`src/rtl/sb_tx_arbiter.sv`:
```
// Sideband TX arbiter: schedules pattern, LTSM and adapter words
// onto one serializer with packet locking and a stall watchdog.
module sb_tx_arbiter #(
    parameter int DATA_W        = 64,
    parameter int STALL_TIMEOUT = 15
) (
    input  logic              i_clk,
    input  logic              i_rst_n,
    input  logic              i_pat_valid,
    input  logic [DATA_W-1:0] i_pat_data,
    output logic              o_pat_ack,
    input  logic              i_ltsm_valid,
    input  logic [DATA_W-1:0] i_ltsm_data,
    input  logic              i_ltsm_last,
    output logic              o_ltsm_ack,
    input  logic              i_adp_valid,
    input  logic [DATA_W-1:0] i_adp_data,
    input  logic              i_adp_last,
    output logic              o_adp_ack,
    input  logic              i_ser_ready,
    output logic [DATA_W-1:0] o_ser_data,
    output logic              o_ser_valid,
    output logic [1:0]        o_owner,
    output logic              o_stall_err
);

    typedef enum logic [1:0] {
        IDLE,
        LOCK_LTSM,
        LOCK_ADP
    } state_t;

    localparam logic [7:0] TIMEOUT = 8'(STALL_TIMEOUT);

    state_t            state_q, state_d;
    logic              rr_adp_q, rr_adp_d;
    logic [7:0]        stall_q, stall_d;
    logic [DATA_W-1:0] data_q;
    logic              valid_q;

    logic              can_load;
    logic              load;
    logic [DATA_W-1:0] load_data;
    logic              pick_adp;
    logic              x_valid;
    logic              x_last;
    logic [DATA_W-1:0] x_data;

    assign can_load    = !valid_q || i_ser_ready;
    assign o_ser_data  = data_q;
    assign o_ser_valid = valid_q;

    // Word source of the current lock owner
    always_comb begin
        x_valid = i_ltsm_valid;
        x_last  = i_ltsm_last;
        x_data  = i_ltsm_data;
        if (state_q == LOCK_ADP) begin
            x_valid = i_adp_valid;
            x_last  = i_adp_last;
            x_data  = i_adp_data;
        end
    end

    always_comb begin
        state_d     = state_q;
        rr_adp_d    = rr_adp_q;
        stall_d     = stall_q;
        load        = 1'b0;
        load_data   = i_pat_data;
        pick_adp    = 1'b0;
        o_pat_ack   = 1'b0;
        o_ltsm_ack  = 1'b0;
        o_adp_ack   = 1'b0;
        o_owner     = 2'd0;
        o_stall_err = 1'b0;
        if (i_rst_n) begin
            unique case (state_q)
                IDLE: begin
                    if (can_load && i_pat_valid) begin
                        load      = 1'b1;
                        load_data = i_pat_data;
                        o_pat_ack = 1'b1;
                        o_owner   = 2'd1;
                    end else if (can_load && (i_ltsm_valid || i_adp_valid)) begin
                        pick_adp = i_adp_valid && (!i_ltsm_valid || rr_adp_q);
                        load     = 1'b1;
                        rr_adp_d = !pick_adp;
                        if (pick_adp) begin
                            load_data = i_adp_data;
                            o_adp_ack = 1'b1;
                            o_owner   = 2'd3;
                            if (!i_adp_last) state_d = LOCK_ADP;
                        end else begin
                            load_data  = i_ltsm_data;
                            o_ltsm_ack = 1'b1;
                            o_owner    = 2'd2;
                            if (!i_ltsm_last) state_d = LOCK_LTSM;
                        end
                    end
                end
                LOCK_LTSM, LOCK_ADP: begin
                    o_owner = (state_q == LOCK_ADP) ? 2'd3 : 2'd2;
                    if (x_valid) begin
                        if (can_load) begin
                            load       = 1'b1;
                            load_data  = x_data;
                            stall_d    = 8'd0;
                            o_ltsm_ack = (state_q == LOCK_LTSM);
                            o_adp_ack  = (state_q == LOCK_ADP);
                            if (x_last) state_d = IDLE;
                        end
                    end else if (stall_q + 8'd1 >= TIMEOUT) begin
                        state_d     = IDLE;
                        stall_d     = 8'd0;
                        o_stall_err = 1'b1;
                    end else begin
                        stall_d = stall_q + 8'd1;
                    end
                end
                default: state_d = IDLE;
            endcase
        end
    end

    always_ff @(posedge i_clk or negedge i_rst_n) begin
        if (!i_rst_n) begin
            state_q  <= IDLE;
            rr_adp_q <= 1'b0;
            stall_q  <= 8'd0;
        end else begin
            state_q  <= state_d;
            rr_adp_q <= rr_adp_d;
            stall_q  <= stall_d;
        end
    end

    // Single-entry output register toward the serializer
    always_ff @(posedge i_clk or negedge i_rst_n) begin
        if (!i_rst_n) begin
            valid_q <= 1'b0;
            data_q  <= '0;
        end else if (load) begin
            valid_q <= 1'b1;
            data_q  <= load_data;
        end else if (i_ser_ready) begin
            valid_q <= 1'b0;
        end
    end

endmodule

```
`config.mk`:
```
export PLATFORM = ihp-sg13g2
export DESIGN_NAME = sb_tx_arbiter
export DESIGN_NICKNAME = d
export VERILOG_FILES = /design/src/rtl/sb_tx_arbiter.sv
export SDC_FILE = /design/constraint.sdc
export NUM_CORES = 1
export LEC_CHECK = 0
export BUFFER_PORTS_ARGS = -buffer_cell sg13g2_buf_2
export CAP_MARGIN = 20
export CORE_ASPECT_RATIO = 0.6
export CORE_UTILIZATION = 25
export DETAILED_ROUTE_END_ITERATION = 10
export GPL_ROUTABILITY_DRIVEN = 1
export GPL_TIMING_DRIVEN = 1
export SYNTH_ARGS = -nofsm -noshare
export SYNTH_HDL_FRONTEND = slang
export SYNTH_SLANG_ARGS = --single-unit
export TNS_END_PERCENT = 10
```
`constraint.sdc`:
```
create_clock -name i_clk -period 1.55 [get_ports i_clk]
set_input_delay 0 -clock i_clk [delete_from_list [all_inputs] [get_ports i_clk]]
set_output_delay 0 -clock i_clk [all_outputs]
set_load 0.03 [all_outputs]
```
After elaboration in Yosys (flattened, before gate mapping):

Index checks and enable logic that the tools add are counted.

* reductions and logical operators: 15
* $add $sub $neg: 1
* equality and inequality tests: 10
* mux-type cells: 58
* order comparisons: 1
* bitwise operators: 1

Operators by type and width (number)
* $mux W64: 7
* $pmux W64 S2: 1
* $mux W1: 30
* $mux W2: 12
* $mux W8: 3
* $ne A3 B3 Y1 const B: 5
* $add A8 B1 Y8 const B: 1
* $ge A8 B4 Y1 const B: 1
* $pmux W2 S2: 2
* $reduce_and A8 Y1: 1
* $ne A2 B2 Y1 const B: 3
* $pmux W1 S2: 3
* $reduce_and A4 Y1: 1
* $logic_and A1 B1 Y1: 3
* $logic_not A1 Y1: 3
* $logic_or A1 B1 Y1: 3
* $reduce_and A3 Y1: 1
* $eq A2 B1 Y1 const B: 1
* $eq A2 B2 Y1 const B: 1
* $logic_not A2 Y1: 1
* $reduce_bool A2 Y1: 1
* $reduce_or A2 Y1: 1
* $not A1 Y1: 1

* output and inout port bits: 71
* input port bits: 200
* register bits after elaboration: 76
* logic and storage cells: 91

Depth between registers and ports, before layout:

Gate-level depths: netlist of run 1.

* depth after elaboration: 8
* gate-level depth with buffers: 11

Least setup slack after synthesis of run 1:

Ideal clock, no wire load.

* path kind: register -> register
* start: register state_q[1]
* end: register data_q[54] (netlist: o_ser_data[54])
* arrival: 1348 ps
* library setup time: 122 ps
* setup slack: 79 ps
* stages on the path, launching flop included: 11
* buffers on the path: 5
* period minus slack after synthesis: 1471 ps
* cell sequence: dfrbpq_1 buf_16 nor2b_2 buf_8 mux2_2 and2_1 buf_8 a22oi_1 buf_8 buf_16 mux2_1

* longest elaborated chain between the ends: 6

Ends and longest elaborated chain
* start, declared: RTL line 35 `state_t state_q, state_d;`
* start signal, assigned: RTL line 132 `state_q <= state_d;`
* $eq A2 B2 Y1: RTL line 58, 78
* $mux W64: RTL line 58 `if (state_q == LOCK_ADP) begin`
* $mux W64: RTL line 105 `if (can_load) begin`
* $mux W64: RTL line 104 `if (x_valid) begin`
* $pmux W64 S2: RTL line 78 `unique case (state_q)`
* $mux W64: RTL line 77 `if (i_rst_n) begin`
* end signal, assigned: RTL line 145 `data_q <= load_data;`
* end, declared: RTL line 38 `logic [DATA_W-1:0] data_q;`

Several ways; a longest one is shown, not always the timed one.
A chain may end at the register's enable or synchronous reset.

Worst setup path in the final report of run 1:

* start: register state_q[0]
* end: register data_q[27] (netlist: o_ser_data[27])

Same word-level chain as after synthesis.

==> results.py, run 1 <==
metrics = {
    "run_status": {
        "outcome": "finished, violations left",
        "violations": "fanout limit",
    },
    "clock_network": {
        "clock_path_buffers": 2,
        "numCtsBuffers": 17,
        "clock_latency_ns": 0.30,
        "cts-root-buf": "buf_8",
        "htreeDepth": 4,
        "clk_pin_slew_ns": 0.03,
        "cts_tree": "done",
        "cts_sinks": 72,
    },
    "timing": {
        "tightest_slew_ns": 0.261,
        "fmax_ghz": 0.681,
        "drv_slew": 0,
        "hold_viol": 0,
        "clock_skew_ns": 0.00897,
        "fin_crit_sh_pct": 94.7,
        "finalCriticalPeriod_ns": 1.47,
        "drv_fanout": 1,
        "setup_viol": 0,
        "rsz0062_at_grt": "false",
        "tns_ns": 0,
        "setup_slack_ns": 0.0820,
        "slew_headroom_pct": 89.6,
    },
    "power_and_ir_drop": {
        "total_power_mw": 8.77,
        "pwr-share-clk_pct": 25.5,
        "seq_power_share_pct": 42.1,
        "intPower_mw": 6.30,
        "power.density_nw_per_um2": 629,
        "p_sw_mw": 2.47,
        "p_leak_nw": 1330,
        "p_sw_share_pct": 28.2,
        "power.share.combinational_pct": 32.4,
        "ir_drop_uv": 13300,
    },
    "route": {
        "metal3_length_mm": 13.5,
        "viasPerCell": 5.68,
        "drtAntennaViolNets": 0,
        "wl_metal2_mm": 15.5,
        "num_vias": 5552,
        "route.metal4.wl_mm": 1.45,
        "drtPass1Iterations": 4,
        "drt_iter0_markers": 408,
        "wirelength_mm": 30.5,
        "drc": 0,
        "wire_per_inst_um": 31.2,
    },
    "floorplanning": {
        "ioPinCount": 271,
        "die_y_um": 177,
        "core_area_um2": 33100,
        "tap_cells": 0,
        "fp.dieArea_um2": 48300,
        "initial_core_util_pct": 25.5,
        "num_rows": 37,
        "die_w_um": 272,
    },
    "synthesis": {
        "ys_warn_count": 1,
        "syn_nets": 713,
        "mappedNetlistArea_um2": 8440,
        "syn_area_per_cell_um2": 16.4,
        "ys_types": 29,
        "synth-seq-cells": 72,
        "postSynthCellCount": 513,
        "synth-seq-area-share_pct": 41.8,
        "netlist.area_leader.share_pct": 41.8,
        "yosys.area.top_type": "dfrbpq_1",
        "synth_area_leaders": "dfrbpq_1 (42%), mux2_1 (14%), a22oi_1 (10%)",
    },
    "placed_design": {
        "pre_cts_slack_ns": -0.0127,
        "dp_hpwl_mm": 22.2,
        "dpl.cell_count": 821,
        "portBuffers": 270,
        "gp_congestion": 0.585,
    },
    "setup_path": {
        "cpMostUsedCell": "buf_2",
        "cp_slowest_cell": "dfrbpq_1",
        "max_stage_delay_ns": 0.22,
        "end_kind": "flop",
        "crit_buf_inv": 3,
        "r2r_cells": 8,
        "cp_cell_sequence": "nor2b_2 > mux2_2 > and2_1 > a22oi_1 > buf_2 > buf_4 > buf_2 > mux2_1",
        "cp.required_ns": 1.72,
        "path_delay_family": "buffers and inverters",
        "crit_path_max_fanout": 8,
        "cp.arrival_ns": 1.64,
        "worstSetupPathType": "reg2reg",
        "path_depth": 8,
        "crit_path_start_kind": "flop",
    },
    "min_path": {
        "whs_path_depth": 4,
        "hp-class": "in2reg",
    },
    "cells_and_area": {
        "mostFrequentLayoutCells": "buf_2 (284), dlygate4sd3_1 (129), a22oi_1 (81), inv_1 (79), dfrbpq_1 (72)",
        "fillers": 2000,
        "final_cells": 978,
        "finish.utilization_pct": 42.1,
        "areaGrowthSynthToFinish_pct": 65.2,
        "finalNetCount": 1172,
        "drive_above_1_share_pct": 34.3,
        "diodes": 0,
        "final_common_cell": "buf_2",
    },
    "flow_run": {
        "max_cap_violations": 0,
    },
    "global_route": {
        "antenna_found_initial": 0,
        "grt_max_degree": 17,
        "grt_pass1_vias": 5744,
        "grt_pass1_wl_mm": 43.6,
        "grt_overflow": 0,
        "grt_usage_pct": 8.06,
    },
}
==> power by group through the flow <==
stage               Clock, mW  Sequential, mW  Combinational, mW
floorplan                   0            4.26               1.07
global placement            0            3.70               2.59
detailed placement          0            3.71               2.62
CTS                      2.29            3.70               2.84
global route             2.38            3.75               3.04
finish                   2.23            3.69               2.85
==> flip-flops by register name, indices dropped and copies added, names as in the netlist <==
register / count
rr_adp_q: 1
o_ser_data: 64
o_ser_valid: 1
stall_q: 4
state_q: 2
==> what timing repair did <==
| action | in CTS | in global routing |
|---|---|---|
| cloned | 0 | 0 |
| setup buffers | 3 | 0 |
| hold buffers | 125 | 4 |
| gates resized for setup | 0 | 3 |
| endpoints found under the setup margin | 5 | 3 |
| pin swaps | 1 | 0 |
| hold endpoints to repair | 61 | 3 |
==> final cells by class <==
class                      count  area [um2]  area share (%)
inverter                      71         386            2.77
clock buffer                  17         749            5.38
sequential                    72        3530            25.3
multi-input combinational    328        3800            27.3
clock inverter                 8        43.5           0.312
timing repair buffer         482        5430            39.0
==> cells in the mapped netlist (all sizes together) <==
cell type and n:
a22oi 81, dfrbpq 72, inv 71, mux2 68
o21ai 55, buf 42, a21oi 27, nor2 21
nor2b 19, nand3 17, nand2 12, nand2b 8
and2 6, nor3 6, nand4 3, a221oi 1
and3 1, nor4 1, or2 1, xnor2 1
==> path summary, 6_finish.rpt <==
check / endpoint / from / slack (ns)
worst max-delay path: o_ser_data[27] / state_q[0] / 0.08
worst min-delay path: o_ser_data[14] / i_ltsm_data[14] / 0.008
worst max register to register: o_ser_data[27] / state_q[0] / 0.08
worst min register to register: o_ser_data[47] / o_ser_data[47] / 0.30
max in group asynchronous: o_ser_data[7] / i_rst_n / 0.45
min in group asynchronous: state_q[0] / i_rst_n / 0.33
==> tightest hold or removal path, stage by stage <==
cell and delay [ns]:
buf_2 0.05, a22oi_1 0.05, o21ai_1 0.04, mux2_1 0.09
==> per-layer routing <==
metal	vias up	GRT usage (%)	share of wire [%]
Metal1	2782	-	-
Metal2	2580	19.4	51
Metal3	190	13.2	44
Metal4	0	0.307	4.8
Metal5	-	0	0
==> kinds of logic after synthesis <==
| logic type | after synthesis | synth area share, % |
|---|---|---|
| AO/OA/AOI/OAI | 164 | 20.1 |
| XOR/XNOR | 1 | 0.172 |
| buffers and inverters | 113 | 13.2 |
| flip-flops | 72 | 41.8 |
| multiplexers | 68 | 14.6 |
| AND/OR/NAND/NOR | 95 | 10.1 |
==> per-stage QoR <==
step | instance area [um2] | hold slack [ns]
after floorplan | 8440 | 0.0970
after global routing | 13900 | 0.000684
final | 13900 | 0.00750
after CTS | 13900 | 0.00104
after detailed placement | 11000 | 0.199
after global placement | 11000 | 0.194
Power figures use the tool's default switching activity.
==> inputs of run 2 (changes only) <==
- ABC_AREA: unset -> 1
==> results.py, run 2 <==
metrics = {
    "run_status": {
        "outcome": "finished, violations left",
        "violations": "fanout limit",
    },
    "min_path": {
        "hp-class": "in2reg",
        "whs_path_depth": 6,
        "min_from": "i_ltsm_data[45]",
        "worst_hold_path.endpoint": "o_ser_data[45]",
    },
    "route": {
        "wirelength_mm": 37.9,
        "drtPass1Iterations": 4,
        "drt_iter0_markers": 309,
        "wire_per_inst_um": 27.3,
        "drc": 0,
        "num_vias": 7430,
        "viasPerCell": 5.34,
        "drtAntennaViolNets": 0,
    },
    "placed_design": {
        "dp_hpwl_mm": 29.8,
        "gp_congestion": 0.600,
        "place_area_um2": 13400,
        "portBuffers": 270,
    },
    "synthesis": {
        "ys_warn_count": 1,
        "synth_common_cells": "nand2_1 (271), nor2_1 (112), o21ai_1 (90)",
        "postSynthCellCount": 930,
        "ys_types": 20,
        "synth_area_leaders": "dfrbpq_1 (33%), nand2_1 (18%), o21ai_1 (7.7%)",
        "synth-seq-cells": 72,
        "syn_area_per_cell_um2": 11.5,
        "netlist.area_leader.share_pct": 33.1,
        "ys.flop_type": "dfrbpq_1",
        "yosysMostFrequentCell": "nand2_1",
        "mappedNetlistArea_um2": 10700,
        "yosys.area.top_type": "dfrbpq_1",
        "syn_nets": 1130,
        "synth-seq-area-share_pct": 33.1,
    },
    "global_route": {
        "grt_pass1_wl_mm": 55.6,
        "antenna_found_initial": 0,
        "grt_usage_pct": 8.27,
        "grt_overflow": 0,
        "grt_pass1_vias": 7718,
        "grt_max_degree": 17,
    },
    "timing": {
        "fmax_ghz": 0.689,
        "tightest_slew_ns": 0.239,
        "slew_headroom_pct": 90.5,
        "setup_viol": 0,
        "finalCriticalPeriod_ns": 1.45,
        "drv_fanout": 1,
        "tns_ns": 0,
        "hold_viol": 0,
        "clock_skew_ns": 0.00727,
        "drv_slew": 0,
        "fin_crit_sh_pct": 93.6,
    },
    "floorplanning": {
        "ioPinCount": 271,
        "initial_core_util_pct": 25.9,
        "num_rows": 41,
        "die_y_um": 195,
        "die_w_um": 302,
        "core_area_um2": 41200,
        "fp.dieArea_um2": 58800,
        "tap_cells": 0,
    },
    "setup_path": {
        "end_kind": "flop",
        "crit_path_max_fanout": 8,
        "timing.rr.start": "state_q[0]",
        "rrSetupSlack_ns": 0.1,
        "r2r_cells": 12,
        "worstSetupPathType": "reg2reg",
        "cp.arrival_ns": 1.63,
        "r2r_end": "o_ser_data[51]",
        "crit_path_start_kind": "flop",
        "cp.required_ns": 1.73,
    },
    "power_and_ir_drop": {
        "power.density_nw_per_um2": 771,
        "ir_drop_uv": 26600,
        "p_leak_nw": 1680,
    },
    "flow_run": {
        "max_cap_violations": 0,
    },
    "cells_and_area": {
        "design_area_um2": 15900,
        "largest_reg_flops": 64,
        "areaGrowthSynthToFinish_pct": 49.1,
        "mostFrequentLayoutCells": "buf_2 (298), nand2_1 (268), nor2_1 (111), dlygate4sd3_1 (99), buf_1 (92)",
        "diodes": 0,
        "finalNetCount": 1585,
        "final_common_cell": "buf_2",
        "drive_above_1_share_pct": 25.0,
    },
    "clock_network": {
        "cts_sinks": 72,
        "clk_pin_slew_ns": 0.03,
        "cts_tree": "done",
        "cts-root-buf": "buf_8",
        "htreeDepth": 4,
        "clock_latency_ns": 0.30,
        "clock_path_buffers": 2,
        "numCtsBuffers": 17,
    },
}
[run 2: cell count changes after synthesis, moves of 15 or more]
cell,previous run,this run
nand3_1,17,55
a22oi_1,81,1
nand2b_1,7,22
mux2_1,67,0
nor2b_1,17,59
a21oi_1,16,78
nor3_1,4,31
o21ai_1,55,90
nand2_1,12,271
nor2_1,21,112
[run 2: per-layer routing]
| layer | global-route usage, % | wire length [um] | vias up |
|---|---|---|---|
| Metal1 | - | - | 3925 |
| Metal5 | 0 | 7 | - |
| Metal4 | 0.114 | 799 | 4 |
| Metal3 | 14.5 | 18000 | 151 |
| Metal2 | 18.8 | 19100 | 3350 |
[run 2: how the worst max path moves through the flow]
stage / start / to / slack (ns) / cells past startpoint
floorplan: o_ser_valid / o_ser_data[18] / 0.22 / 12
global placement: state_q[1] / o_ser_data[51] / 0.05 / 9
detailed placement: state_q[1] / o_ser_data[42] / -0.01 / 9
CTS: state_q[0] / o_ser_data[50] / 0.02 / 12
global route: state_q[0] / o_ser_data[60] / -0.006 / 11
finish: state_q[0] / o_ser_data[51] / 0.1 / 12
[run 2: per-stage QoR]
stage / hold slack, ns / total power [mW] / setup WS (ns) / utilization [%] / cells
detailed placement: 0.221 / 9.75 / -0.0121 / 32.5 / 1263
finish: 0.0322 / 12.3 / 0.0994 / 38.6 / 1391
floorplan: 0.0970 / 7.81 / 0.216 / - / 930
global placement: 0.213 / 9.64 / 0.0486 / 32.5 / 1263
CTS: 0.00199 / 12.2 / 0.0166 / 38.4 / 1387
global route: 0.0217 / 13.1 / -0.00564 / 38.6 / 1391
[run 2: cells by family after synthesis]
family	after synthesis	share of synthesized area [%]
and+or+nand+nor	565	41.8
AOI/OAI and AO/OA	169	14.4
buffers and inverters	124	10.7
DFF	72	33.1
[run 2: timing repair]
| action | 4_1_cts | 5_1_grt |
|---|---|---|
| setup buffers | 0 | 4 |
| pin swaps | 0 | 2 |
| setup endpoints to repair | 11 | 62 |
| resized for setup | 2 | 21 |
| endpoints found under the hold margin | 67 | 0 |
| gates cloned | 0 | 0 |
| hold buffers | 99 | 0 |
[run 2: final cells by class]
type / instances / area (um2)
clock inverter: 8 / 43.5
clock buffer: 17 / 749
timing repair buffer: 500 / 5210
fill: 2748 / 25300
sequential: 72 / 3530
multi-input combinational: 734 / 6010
inverter: 60 / 345
[run 2: critical path, cell delays in order, from the launching register on]
cell and delay [ns]:
dfrbpq_1 0.23, inv_4 0.05, nand2_2 0.07, buf_2 0.13, buf_2 0.14, buf_1 0.15
buf_2 0.14, nand2_1 0.06, o21ai_1 0.05, nand3_1 0.10, nand2_1 0.06, nand2_1 0.07
a21oi_1 0.07
[run 2: power breakdown]
group	total, mW	switching (mW)	internal [mW]
sequential	4.11	0.326	3.78
clock	2.28	0.718	1.56
combinational	5.87	3.64	2.23
